## src/rtl/rv16_rf_read_stage.sv

```systemverilog
// rv16_rf_read_stage: 16-entry register file read stage with writeback bypass and stall-coherent operands
module rv16_rf_read_stage #(
  parameter int DATA = 16
) (
  input  logic            clk,
  input  logic            rst_n,
  input  logic            rd_wb_en,
  input  logic [3:0]      rd_wb_addr,
  input  logic [DATA-1:0] rd_wb_in,
  input  logic            id_valid,
  output logic            id_ready,
  input  logic [3:0]      rs1_addr,
  input  logic [3:0]      rs2_addr,
  output logic            ex_valid,
  input  logic            ex_ready,
  output logic [DATA-1:0] rs1_data,
  output logic [DATA-1:0] rs2_data
);
  logic [DATA-1:0] rf [16];
  logic [3:0] lat1, lat2;
  logic wb, accept, transfer;
  logic [DATA-1:0] cap1, cap2;
  assign id_ready = !ex_valid || ex_ready;
  assign accept = id_valid && id_ready;
  assign transfer = ex_valid && ex_ready;
  assign wb = rd_wb_en && rd_wb_addr != 4'd0;
  assign cap1 = rs1_addr == 4'd0 ? '0 : wb && rd_wb_addr == rs1_addr ? rd_wb_in : rf[rs1_addr];
  assign cap2 = rs2_addr == 4'd0 ? '0 : wb && rd_wb_addr == rs2_addr ? rd_wb_in : rf[rs2_addr];
  always_ff @(posedge clk) begin
    if (!rst_n) begin
      for (int i = 0; i < 16; i++) rf[i] <= '0;
      ex_valid <= 1'b0;
      rs1_data <= '0;
      rs2_data <= '0;
      lat1 <= 4'd0;
      lat2 <= 4'd0;
    end else begin
      if (wb) rf[rd_wb_addr] <= rd_wb_in;
      if (accept) begin
        ex_valid <= 1'b1;
        lat1 <= rs1_addr;
        lat2 <= rs2_addr;
        rs1_data <= cap1;
        rs2_data <= cap2;
      end else if (transfer) begin
        ex_valid <= 1'b0;
      end else if (ex_valid) begin
        if (wb && lat1 == rd_wb_addr) rs1_data <= rd_wb_in;
        if (wb && lat2 == rd_wb_addr) rs2_data <= rd_wb_in;
      end
    end
  end
endmodule

```

## config.mk

```make
export PLATFORM = asap7
export DESIGN_NAME = rv16_rf_read_stage
export DESIGN_NICKNAME = d
export VERILOG_FILES = /design/src/rtl/rv16_rf_read_stage.sv
export SDC_FILE = /design/constraint.sdc
export NUM_CORES = 1
export LEC_CHECK = 0
export ABC_AREA = 1
export BUFFER_PORTS_ARGS = -buffer_cell BUFx2_ASAP7_75t_R
export CORE_ASPECT_RATIO = 0.7
export CORE_MARGIN = 1
export CORE_UTILIZATION = 53
export CORNER = BC
export DETAILED_ROUTE_END_ITERATION = 7
export PLACE_DENSITY = 0.75
export SETUP_SLACK_MARGIN = 40.0
export SLEW_MARGIN = 15
export SYNTH_ARGS = -nofsm -noshare
export SYNTH_HDL_FRONTEND = slang
export SYNTH_SLANG_ARGS = --single-unit
```

## constraint.sdc

```tcl
# times in ps, capacitances in fF
create_clock -name clk -period 200 [get_ports clk]
set_input_delay 20 -clock clk [delete_from_list [all_inputs] [get_ports clk]]
set_output_delay 20 -clock clk [all_outputs]
set_load 3 [all_outputs]
```

Word-level counts from Yosys, hierarchy flattened
Memories as Yosys holds them, arrays and structs flattened.
Cells that the tools add are included.
Word-level totals
  output and inout bits: 34
  register bits: 41
  input bits: 33
  RAM bits: 256
  word-level logic and storage cells: 51
  memories kept: 1
Memories
  rf: words 16, width 16, read ports 2, clocked after Yosys merged registers in 0, wr ports 16, line 19  | logic [DATA-1:0] rf [16];
Operators by class
  reduce and logical (&&, ||, !) cells: 19
  eq/ne operators: 5
  mux-type cells: 21
Operators with widths (number)
  16-bit 2-to-1 mux: 13
  4-bit == test: 4
  16-bit OR reduction: 1
  4-bit logical NOT: 2
  2-bit nonzero test: 4
  1-bit logical AND: 7
  1-bit 2-to-1 mux: 7
  3-bit AND reduction: 2
  4-bit 2-to-1 mux: 1
  4-bit nonzero test: 1
  2-bit inequality test, second input constant: 1
  1-bit logical NOT: 1
  1-bit logical OR: 1

Depth between registers and ports, before layout
Gate-level depths: netlist of the first run.
  depth in word-level cells: 7
  gate-level depth with buffers: 10
  gate-level depth less buffers: 8

Worst setup path after synthesis of the first run
Ideal clock, no wire load.
  path type: reg-to-reg
  start: register ex_valid
  end: register rs1_data[0]
  path slack: -3.3 ps
  buffers on the path: 2
  cell stages (with the launch flop): 10
  data required time: 185.2 ps
  setup time: 14.8 ps
  data arrival time: 188.5 ps
  cells stage by stage: DFFHQNx1 -> NOR2x1 -> INVx1 -> NAND2x1 -> AO21x1 -> BUFx3 -> BUFx2 -> AOI21x1 -> OAI21x1 -> AOI21x1
Between the ends
  word-level cells in the longest chain between the ends: 5
RTL lines
  from (decl): line 14  | output logic ex_valid,
  from (signal assigned): line 32  | ex_valid <= 1'b0;
  from (signal assigned): line 40  | ex_valid <= 1'b1;
  from (signal assigned): line 46  | ex_valid <= 1'b0;
  1-bit logical NOT *: line 23  | assign id_ready = !ex_valid || ex_ready;
  1-bit logical OR *: line 23
  named net id_ready: line 11  | output logic id_ready,
  1-bit logical AND *: line 24  | assign accept = id_valid && id_ready;
  2-bit inequality test (no source line) / 2-bit nonzero test (equally long branches)
  3-bit AND reduction (no source line)
  to (signal assigned): line 43  | rs1_data <= cap1;
  to (signal assigned): line 48  | if (wb && lat1 == rd_wb_addr) rs1_data <= rd_wb_in;
  to (decl): line 16  | output logic [DATA-1:0] rs1_data,
Mark *: on every way through the listed nets, which the timed path passes. The rest lies on a longest branch.
A chain may end at the register's enable or synchronous reset.

Worst setup path in the final report of the first run
  start: register ex_valid
  end: register rs2_data[11]
Between the ends
  word-level cells in the longest chain between the ends: 5
RTL lines
  1-bit logical NOT: line 23
  1-bit logical OR: line 23
  1-bit logical AND: line 24
  2-bit inequality test (no source line) / 2-bit nonzero test (equally long branches)
  3-bit AND reduction (no source line)
  to (signal assigned): line 44  | rs2_data <= cap2;
  to (signal assigned): line 49  | if (wb && lat2 == rd_wb_addr) rs2_data <= rd_wb_in;
  to (decl): line 17  | output logic [DATA-1:0] rs2_data
Several ways; a longest one is shown, not always the timed one.

==> results.txt, run 1 <==
----------------------------------------------------
[Die]
  Number of core rows ... 68
  Number of top-level design ports ... 67
  Core outline area ... 483.8 um^2
  Vertical die dimension ... 20.48 um
  Initial Util ... 53.42%
  Overall die width ... 28.40 um
  Area enclosed by the die boundary ... 581.4 um^2

[Synth]
  Synthesis-stage register bit count ... 281
  Number of unique standard cell types used by synthesis ... 28
  Gate count of the mapped netlist ... 2071
  Synth area leader ... DFFHQNx1_ASAP7_75t_R
  Post-Synthesis Net Count ... 2104
  Leading cell types by count after synthesis ... DFFHQNx1_ASAP7_75t_R, NOR2x1_ASAP7_75t_R, NAND2x1_ASAP7_75t_R
  Yosys top cell area share ... 31.70%
  Asr flop ratio synth ... 0%
  Mean area per synthesized cell ... 0.1248 um^2
  Most numerous cell in the Yosys netlist ... DFFHQNx1_ASAP7_75t_R
  Predominant post-synthesis flop cell ... DFFHQNx1_ASAP7_75t_R
  Post-Syn Area ... 258.5 um^2
  Sequential fraction of the synthesis area ... 31.70%
  Yosys warning total ... 1
  Main area contributors after synthesis ... DFFHQNx1_ASAP7_75t_R, AOI21x1_ASAP7_75t_R, OAI21x1_ASAP7_75t_R, NOR2x1_ASAP7_75t_R, NAND2x1_ASAP7_75t_R

[Cells and area]
  Number of antenna diodes ... 0
  Layout-stage area growth over the synthesis result ... 11.83%
  Net count reported at finish ... 2260
  Non-filler instance count after layout ... 2407
  Share of layout cells above drive strength 1 ... 22.18%

[Worst hold path]
  Worst min-delay path category ... in -> reg
  Worst Hold Depth ... 5
  Hold path startpoint ... id_valid
  Endpoint of the worst hold-timing path ... ex_valid

[Timing]
  Slew HR ... 54.63%
  Final period demand of the worst path ... 179.1 ps
  Hold violation count in the final report ... 0
  Final cycle utilization of the critical path ... 89.57%
  Final Worst Setup Slack ... 20.85 ps
  Final-report max-slew violation count ... 0
  Maximum clock rate ... 5582 MHz
  Worst clock skew ... 7.086 ps
  Slew at the pin closest to its max-slew limit ... 145.2 ps
  Final setup violation count ... 0
  Unrepaired setup endpoints after global routing ... yes
  Setup TNS Final ... 0 ps

[Clock tree]
  Deepest clock path buffer count ... 3
  Deepest level of the CTS H-tree ... 1
  Clock-pin slew of the registers on the worst-case setup and hold paths ... 15 ps
  CTS tree ... done
  TritonCTS buffer count ... 16
  Clk Tree Root Cell ... BUFx8_ASAP7_75t_R
  Source-to-sink clock delay at the later pin of the worst-skew pair ... 70 ps
  Count of clock tree sinks ... 281

[Power]
  Cell leakage power ... 0.1737 uW
  Maximum vdd ir drop ... 12.62 mV
  Power per unit of standard cell area ... 16960 mW/mm^2

[Critical path]
  Kind of end point of the critical path ... flip-flop
  Reg2reg setup slack ... 21 ps
  Max FO, Critical Path ... 12
  Crit Path Category ... reg -> reg
  Startpoint of the lowest-slack register-to-register path ... ex_valid
  Capturing point of the worst reg2reg path ... rs2_data[11]
  Critical path launch point type ... flip-flop
  Critical Path RT ... 258 ps
  Startpoint of the worst setup timing path ... ex_valid
  Arr. time, crit path ... 237 ps
  Register-to-Register Path Depth ... 8

[Global routing]
  Pin count of the biggest net entering global routing ... 45
  Leftover overflow at the end of global routing ... 0
  Wire length of the first global-routing pass ... 10.70 mm
  Vias in the first global route ... 17562
  Overall Global Routing Usage ... 15.16%

[Place]
  Pre-CTS setup slack ... 7.095 ps
  Final GP Congestion ... 0.6506
  Detail Placement HPWL ... 5.495 mm
  Number of buffers inserted by port buffering ... 66
  Cell Count Post-Placement ... 2295

[Job]
  Max-Cap Viols ... 0

[Outcome]
  Result of the run ... finished, final reports clean

[Drt]
  Via-per-instance ratio ... 8.387
  Total number of vias ... 20187
  Antenna viol nets, final ... 0
  Overall routed net length ... 7.394 mm
  Initial DRC Count ... 339
  Number of remaining DRC errors ... 0
  Post-DR wirelength/cell ... 3.072 um
  Iteration count of the initial detailed-routing pass ... 5

----------------------------------------------------
-- flip-flops by register name, indices dropped and copies added (netlist names) --
name      count
lat1          4
rf          240
ex_valid      1
rs1_data     16
lat2          4
rs2_data     16
-- power breakdown --
group / leakage [uW] / total [uW] / switching [uW] / internal (uW)
clock: 0.00688 / 1750 / 801 / 953
sequential: 0.0462 / 2220 / 36.2 / 2180
combinational: 0.121 / 932 / 615 / 317
-- worst max-delay path, cell delays in order, from the launching register on --
cell and delay [ps]:
DFFHQNx1_ASAP7_75t_R 42, NOR2x1_ASAP7_75t_R 15, INVx2_ASAP7_75t_R 10, NAND2x2_ASAP7_75t_R 17, BUFx3_ASAP7_75t_R 17, OAI21x1_ASAP7_75t_R 15
BUFx6f_ASAP7_75t_R 20, OA21x2_ASAP7_75t_R 17, AOI21x1_ASAP7_75t_R 9
-- metrics by stage --
step | hold slack (ps) | total power [uW] | util [%] | cell area, um^2
finish | 3.822 | 4904 | 59.75 | 289.1
detailed placement | 34.48 | 3161 | 56.76 | 274.6
CTS | 2.291 | 4879 | 59.50 | 287.9
global placement | 34.26 | 3156 | 56.76 | 274.6
floorplan | 24.38 | 2982 | - | 263.4
global route | 2.854 | 4980 | 59.75 | 289.1
-- timing repair --
| action | in CTS | in global routing |
|---|---|---|
| hold buffers | 75 | 0 |
| setup buffers | 2 | 3 |
| cloned | 2 | 3 |
| gates resized for setup | 14 | 37 |
| endpoints found under the setup margin | 37 | 53 |
| pin swaps | 14 | 2 |
| endpoints found under the hold margin | 93 | 0 |
-- worst max path at each step --
| stage | slack, ps | end | cells past startpoint |
|---|---|---|---|
| 2_1_floorplan | 18 | rf[1][10] | 8 |
| 3_3_place_gp | 6 | rs2_data[5] | 8 |
| 3_5_place_dp | 7 | rs2_data[4] | 8 |
| 4_1_cts | 25 | id_ready | 3 |
| 5_1_grt | 17 | rs1_data[6] | 8 |
| 6_report | 21 | rs2_data[11] | 8 |
-- layout by cell type (no fill, tap or decap), types with 3 or more instances in the layout --
master	count
DFFHQNx1_ASAP7_75t_R	281
NOR2x1_ASAP7_75t_R	273
NAND2x1_ASAP7_75t_R	251
AOI21x1_ASAP7_75t_R	237
OAI21x1_ASAP7_75t_R	226
INVx1_ASAP7_75t_R	193
OAI22x1_ASAP7_75t_R	160
BUFx2_ASAP7_75t_R	130
BUFx3_ASAP7_75t_R	91
BUFx6f_ASAP7_75t_R	76
AO22x1_ASAP7_75t_R	64
NAND2x2_ASAP7_75t_R	43
OA21x2_ASAP7_75t_R	40
AO21x1_ASAP7_75t_R	31
AND2x2_ASAP7_75t_R	27
INVx2_ASAP7_75t_R	23
AOI211x1_ASAP7_75t_R	21
BUFx16f_ASAP7_75t_R	13
XNOR2x2_ASAP7_75t_R	12
OR2x2_ASAP7_75t_R	6
NOR2x2_ASAP7_75t_R	6
INVx3_ASAP7_75t_R	5
XOR2x2_ASAP7_75t_R	4
BUFx4f_ASAP7_75t_R	4
BUFx24_ASAP7_75t_R	4
BUFx8_ASAP7_75t_R	3
-- logic make-up after synthesis --
logic type	count (synthesis)	share of synthesized area, %
compound gates	781	37.29
xor+xnor	16	0.9928
buf+inv	382	8.692
flops	281	31.70
simple gates	611	21.33
-- final cells by class --
cell class | count | area [um^2]
Clock inverter | 2 | 0.4811
Multi-Input combinational cell | 1408 | 155.5
Inverter | 222 | 10.29
Tap cell | 171 | 4.986
Sequential cell | 281 | 81.94
Timing Repair Buffer | 298 | 29.17
Fill cell | 2375 | 194.8
Clock buffer | 25 | 6.692
-- layer usage --
metal	wire length [um]	track usage, %	part of all wire [%]
M4	1361	6.357	18
M6	12	0	0.16
M2	2625	38.47	36
M3	3293	28.01	45
M7	0	0	0
M5	101	1.320	1.4
Power figures use the tool's default switching activity.
==> run 2, diff against run 1 <==
--- a/config.mk
+++ b/config.mk
@@ -12,6 +12,7 @@
 export CORE_UTILIZATION = 53
 export CORNER = BC
 export DETAILED_ROUTE_END_ITERATION = 7
+export HOLD_SLACK_MARGIN = 12.0
 export PLACE_DENSITY = 0.75
 export SETUP_SLACK_MARGIN = 40.0
 export SLEW_MARGIN = 15
==> results.txt, run 2 (same netlist as run 1, synthesis figures left out) <==
----------------------------------------------------
[Drt]
  Total number of vias ... 20419 (+1.1%)
  Overall routed net length ... 7.432 mm (+0.51%)
  Post-DR wirelength/cell ... 3.055 um (-0.56%)
  Initial DRC Count ... 311 (-8.3%)
  Via-per-instance ratio ... 8.393 (about the same)
  Number of remaining DRC errors ... 0 (unchanged)
  Iteration count of the initial detailed-routing pass ... 4 (-1)
  Antenna viol nets, final ... 0 (unchanged)

[Critical path]
  Max FO, Critical Path ... 11 (-1)
  Reg2reg setup slack ... 20 ps (about the same)
  Library cell contributing the largest single delay on the critical path ... DFFHQNx1_ASAP7_75t_R
  Arr. time, crit path ... 237 ps (about the same)
  Cell chain of the critical path ... NOR2x1, INVx2, NAND2x2, BUFx3, OAI21x1, BUFx6f, OA21x2, AOI21x1
  Crit path largest cell delay ... 42 ps (about the same)
  Critical Path RT ... 256 ps (about the same)
  Critical path launch point type ... flip-flop
  Crit Path Category ... reg -> reg
  Kind of end point of the critical path ... flip-flop

[Cells and area]
  Registers with the most flip-flops ... rf: 240 flops, rs1_data: 16 flops, rs2_data: 16 flops
  Commonest cells after routing, fill and taps aside ... DFFHQNx1_ASAP7_75t_R, NOR2x1_ASAP7_75t_R, NAND2x1_ASAP7_75t_R
  Layout-stage area growth over the synthesis result ... 12.56%
  Most flop-heavy register ... rf
  Number of flip-flops under the largest register name ... 240 (unchanged)
  Utilization after layout ... 60.13% (+0.39 points)
  Share of layout cells above drive strength 1 ... 23.03% (+0.85 points)
  Net count reported at finish ... 2286 (+1.2%)
  Number of antenna diodes ... 0 (unchanged)
  Final standard cell area without fillers ... 290.9 um^2 (+0.65%)
  Most frequent standard cell in the layout excluding fill and tap cells ... DFFHQNx1_ASAP7_75t_R

[Die]
  Vertical die dimension ... 20.48 um (unchanged)
  Initial Util ... 53.42% (unchanged)
  Number of top-level design ports ... 67 (unchanged)
  Number of core rows ... 68 (unchanged)
  Area enclosed by the die boundary ... 581.4 um^2 (unchanged)
  Overall die width ... 28.40 um (unchanged)
  Core outline area ... 483.8 um^2 (unchanged)

[Timing]
  Final setup violation count ... 0 (unchanged)
  Slew HR ... 59.14% (+4.5 points)
  Final cycle utilization of the critical path ... 90.25% (+0.67 points)
  Unrepaired setup endpoints after global routing ... yes
  Final period demand of the worst path ... 180.5 ps (+1.350 ps)
  Final Hold Slack ... 12.92 ps (+9.102 ps)
  Setup TNS Final ... 0 ps (unchanged)
  Final-report max-slew violation count ... 0 (unchanged)
  Maximum clock rate ... 5540 MHz (-0.75%)
  Worst clock skew ... 7.746 ps (+0.6602 ps)
  Hold violation count in the final report ... 0 (unchanged)
  Slew at the pin closest to its max-slew limit ... 130.7 ps (-14.44 ps)

[Clock tree]
  Deepest level of the CTS H-tree ... 1 (unchanged)
  Count of clock tree sinks ... 281 (unchanged)
  Source-to-sink clock delay at the later pin of the worst-skew pair ... 70 ps (about the same)
  CTS tree ... done
  TritonCTS buffer count ... 16 (unchanged)
  Clock-pin slew of the registers on the worst-case setup and hold paths ... 15 ps (about the same)
  Clk Tree Root Cell ... BUFx8_ASAP7_75t_R
  Deepest clock path buffer count ... 3 (unchanged)

[Place]
  Number of buffers inserted by port buffering ... 66 (unchanged)
  Final GP Congestion ... 0.6506 (unchanged)
  Post-DP Area ... 274.6 um^2 (unchanged)
  Detail Placement HPWL ... 5.495 mm (unchanged)

[Job]
  Max-Cap Viols ... 0 (unchanged)

[Global routing]
  Leftover overflow at the end of global routing ... 0 (unchanged)
  Overall Global Routing Usage ... 15.25% (+0.089 points)
  Pin count of the biggest net entering global routing ... 45 (unchanged)
  Vias in the first global route ... 17683 (+0.69%)
  Wire length of the first global-routing pass ... 10.77 mm (+0.61%)

[Power]
  Cell leakage power ... 0.1749 uW (+0.67%)
  Maximum vdd ir drop ... 12.63 mV (about the same)
  Power per unit of standard cell area ... 16900 mW/mm^2 (-0.37%)

[Worst hold path]
  Worst min-delay path category ... in -> reg

[Outcome]
  Result of the run ... finished, final reports clean

----------------------------------------------------
-- run 2: routing by layer --
layer | GRT usage (%) | vias to the layer above | routed length [um]
M5 | 1.341 | 6 | 113
M7 | 0 | - | 0
M6 | 0 | 0 | 4
M1 | - | 7235 | -
M2 | 38.60 | 11245 | 2608
M4 | 6.364 | 125 | 1382
M3 | 28.27 | 1808 | 3323
-- run 2: worst paths after layout --
check / start / endpoint / cells past startpoint
min: rs1_addr[0] / lat1[0] / 5
min reg2reg: rf[10][2] / rf[10][2] / 1
max reg2reg: ex_valid / rs1_data[12] / 8
max: ex_valid / rs1_data[12] / 8
-- run 2: repair_timing --
item | 4_1_cts | 5_1_grt
setup buffers | 2 | 3
cloned | 2 | 3
pin swaps | 14 | 2
hold endpoints to repair | 127 | 0
setup endpoints to repair | 37 | 53
hold buffers | 101 | 0
resized for setup | 14 | 36
-- run 2: cell type report --
type	instances	area, um^2
clock inverters	2	0.4811
inverters	222	10.28
multi-input cells	1408	155.5
well taps	171	4.986
clock buffers	25	6.692
fillers	2359	192.9
flip-flops and latches	281	81.94
repair buffers	324	31.07
-- run 2: through the flow --
step                      instances  setup slack [ps]  total power (uW)
after CTS                      2427             25.14              4889
after global placement         2295             6.304              3156
after floorplan                2071             18.35              2982
after detailed placement       2295             7.095              3161
after global routing           2433             17.46              4991
final                          2433             19.50              4917
-- run 2: power by group --
group	internal (uW)	switching [uW]
clock	953	804
combinational	325	618
sequential	2180	36.2
total	3460	1460
-- run 2: critical path, delay by kind of cell, from the launching register on --
kind	cells	cell delay, ps
DFF	1	42
buffers and inverters	3	47
and+or+nand+nor	2	32
AOI/OAI and AO/OA	3	40
==> run 3, diff against run 2 <==
--- a/config.mk
+++ b/config.mk
@@ -6,16 +6,17 @@
 export NUM_CORES = 1
 export LEC_CHECK = 0
 export ABC_AREA = 1
-export BUFFER_PORTS_ARGS = -buffer_cell BUFx2_ASAP7_75t_R
 export CORE_ASPECT_RATIO = 0.7
 export CORE_MARGIN = 1
 export CORE_UTILIZATION = 53
 export CORNER = BC
 export DETAILED_ROUTE_END_ITERATION = 7
+export DONT_BUFFER_PORTS = 1
 export HOLD_SLACK_MARGIN = 12.0
-export PLACE_DENSITY = 0.75
+export PLACE_DENSITY = 0.73
 export SETUP_SLACK_MARGIN = 40.0
 export SLEW_MARGIN = 15
 export SYNTH_ARGS = -nofsm -noshare
 export SYNTH_HDL_FRONTEND = slang
 export SYNTH_SLANG_ARGS = --single-unit
+export TNS_END_PERCENT = 20
==> constraint.sdc (replaced) <==
# times in ps, capacitances in fF
create_clock -name clk -period 200 [get_ports clk]
set_input_delay 20 -clock clk [delete_from_list [all_inputs] [get_ports clk]]
set_output_delay 20 -clock clk [all_outputs]
set_load 10 [all_outputs]
==> results.txt, run 3 (same netlist as run 1, synthesis figures left out) <==
----------------------------------------------------
[Cells and area]
  Registers with the most flip-flops ... rf: 240 flops, rs1_data: 16 flops, rs2_data: 16 flops
  Most flop-heavy register ... rf
  Net count reported at finish ... 2297 (+0.48%)
  Most frequent standard cell in the layout excluding fill and tap cells ... DFFHQNx1_ASAP7_75t_R
  Number of flip-flops under the largest register name ... 240 (unchanged)
  Share of layout cells above drive strength 1 ... 21.60% (-1.4 points)
  Commonest cells after routing, fill and taps aside ... DFFHQNx1_ASAP7_75t_R, NOR2x1_ASAP7_75t_R, NAND2x1_ASAP7_75t_R
  FILL cells ... 2368 (+0.38%)
  Layout-stage area growth over the synthesis result ... 11.32%
  Area taken by flip-flops and latches ... 81.94 um^2 (unchanged)
  Number of antenna diodes ... 0 (unchanged)
  Area used by multi-input combinational logic ... 154.3 um^2 (-0.80%)
  Final standard cell area without fillers ... 287.7 um^2 (-1.1%)

[Timing]
  Maximum clock rate ... 5386 MHz (-2.8%)
  Final period demand of the worst path ... 185.7 ps (+5.157 ps)
  Slew at the pin closest to its max-slew limit ... 211.7 ps (+80.98 ps)
  Hold violation count in the final report ... 37 (+37)
  Final Worst Setup Slack ... 14.35 ps (-5.157 ps)
  Setup TNS Final ... 0 ps (unchanged)
  Final Hold Slack ... -28.31 ps (-41.23 ps)
  Unrepaired setup endpoints after global routing ... yes
  Final setup violation count ... 0 (unchanged)
  Final-report max-slew violation count ... 0 (unchanged)
  Slew HR ... 33.84% (-25 points)
  Final cycle utilization of the critical path ... 92.83% (+2.6 points)
  Worst clock skew ... 6.911 ps (-0.8348 ps)

[Global routing]
  Overall Global Routing Usage ... 14.72% (-0.53 points)
  Leftover overflow at the end of global routing ... 0 (unchanged)
  Vias in the first global route ... 17773 (+0.51%)
  Pin count of the biggest net entering global routing ... 94 (+110%)
  Wire length of the first global-routing pass ... 10.54 mm (-2.1%)

[Critical path]
  Arr. time, crit path ... 251 ps (+15 ps)
  Max FO, Critical Path ... 93 (+82)
  Critical path launch point type ... primary input
  Crit Path Category ... in -> reg
  Critical Path RT ... 266 ps (+9 ps)
  Kind of end point of the critical path ... flip-flop

[Drt]
  Overall routed net length ... 7.127 mm (-4.1%)
  Via-per-instance ratio ... 8.190 (-2.4%)
  Antenna viol nets, final ... 0 (unchanged)
  Iteration count of the initial detailed-routing pass ... 4 (unchanged)
  Initial DRC Count ... 335 (+7.7%)
  Post-DR wirelength/cell ... 2.916 um (-4.5%)
  Number of remaining DRC errors ... 0 (unchanged)
  Total number of vias ... 20016 (-2.0%)

[Die]
  Initial Util ... 53.42% (unchanged)
  Number of core rows ... 68 (unchanged)
  Core outline area ... 483.8 um^2 (unchanged)
  Overall die width ... 28.40 um (unchanged)
  Area enclosed by the die boundary ... 581.4 um^2 (unchanged)
  Number of top-level design ports ... 67 (unchanged)
  Vertical die dimension ... 20.48 um (unchanged)

[Place]
  Number of buffers inserted by port buffering ... 0 (-100%)
  Post-DP Area ... 265.1 um^2 (-3.5%)
  Final GP Congestion ... 0.6234 (-4.2%)
  Detail Placement HPWL ... 4.943 mm (-10%)
  Pre-CTS setup slack ... -6.310 ps (-13.40 ps)

[Power]
  Maximum vdd ir drop ... 12.42 mV (-1.6%)
  Power per unit of standard cell area ... 16660 mW/mm^2 (-1.4%)
  Cell leakage power ... 0.1707 uW (-2.4%)

[Clock tree]
  TritonCTS buffer count ... 16 (unchanged)
  Count of clock tree sinks ... 281 (unchanged)
  CTS tree ... done
  Clk Tree Root Cell ... BUFx8_ASAP7_75t_R
  Deepest clock path buffer count ... 3 (unchanged)
  Clock-pin slew of the registers on the worst-case setup and hold paths ... 18 ps (+3 ps)
  Deepest level of the CTS H-tree ... 1 (unchanged)
  Source-to-sink clock delay at the later pin of the worst-skew pair ... 70 ps (about the same)

[Job]
  Max-Cap Viols ... 0 (unchanged)

[Outcome]
  Violated checks ... negative hold slack
  Result of the run ... complete, but fails checks

[Worst hold path]
  Worst min-delay path category ... in -> reg

----------------------------------------------------
[run 3: cell count changes in the layout (fill, tap and decap cells not counted), moves of 3 or more]
cell / before / now
BUFx24_ASAP7_75t_R: 4 / 1
INVx2_ASAP7_75t_R: 22 / 3
INVx1_ASAP7_75t_R: 194 / 213
NAND2x2_ASAP7_75t_R: 43 / 24
BUFx2_ASAP7_75t_R: 156 / 203
BUFx3_ASAP7_75t_R: 91 / 78
NAND2x1_ASAP7_75t_R: 251 / 270
BUFx6f_ASAP7_75t_R: 76 / 49
[run 3: power breakdown]
part / internal, uW / switching, uW
clock network: 876 / 822
registers: 2180 / 33.0
logic: 300 / 580
[run 3: metrics by stage]
stage	hold WS, ps	cells	util (%)	power (uW)
finish	-28.31	2444	59.47	4793
global route	-37.62	2444	59.47	4874
CTS	-34.42	2441	59.41	4772
detailed placement	24.87	2208	54.79	3052
global placement	24.80	2208	54.79	3048
floorplan	24.38	2071	-	3010
[run 3: what timing repair did]
item / CTS / global route
resized for setup: 7 / 2
cloned: 3 / 1
hold buffers: 201 / 1
pin swaps: 6 / 4
endpoints found under the hold margin: 281 / 41
endpoints found under the setup margin: 61 / 92
setup buffers: 2 / 1
[run 3: per-layer routing]
metal | vias up | global-route usage (%) | wire length [um]
M3 | 1769 | 27.05 | 3095
M7 | - | 0 | 0
M4 | 166 | 6.703 | 1380
M2 | 10820 | 36.53 | 2488
M1 | 7257 | - | -
M5 | 4 | 1.853 | 160
M6 | 0 | 0 | 1
[run 3: critical path, stage by stage]
cell and delay, ps:
INVx3_ASAP7_75t_R 32, NOR2x1_ASAP7_75t_R 21, BUFx6f_ASAP7_75t_R 26, NAND2x1_ASAP7_75t_R 15, NAND2x1_ASAP7_75t_R 9, OAI21x1_ASAP7_75t_R 9
BUFx2_ASAP7_75t_R 15, NOR2x1_ASAP7_75t_R 6, BUFx2_ASAP7_75t_R 15, OAI21x1_ASAP7_75t_R 10, AOI21x1_ASAP7_75t_R 8
[run 3: path summary, 6_finish.rpt]
path	start	end	slack, ps	depth (start not counted)
worst max-delay path	rs2_addr[0]	rs2_data[5]	14	11
worst max register to register	ex_valid	rs2_data[7]	16	7
worst min register to register	rf[8][12]	rf[8][12]	34	1
worst min-delay path	rst_n	rs2_data[9]	-28	2
[run 3: area by class of cell]
type	instances	share of cell area, %
tap	171	1.733
clock buffer	24	2.133
clock inverter	3	0.3091
multi-input combinational	1408	53.61
sequential	281	28.48
inverter	222	3.451
timing repair buffer	335	10.29
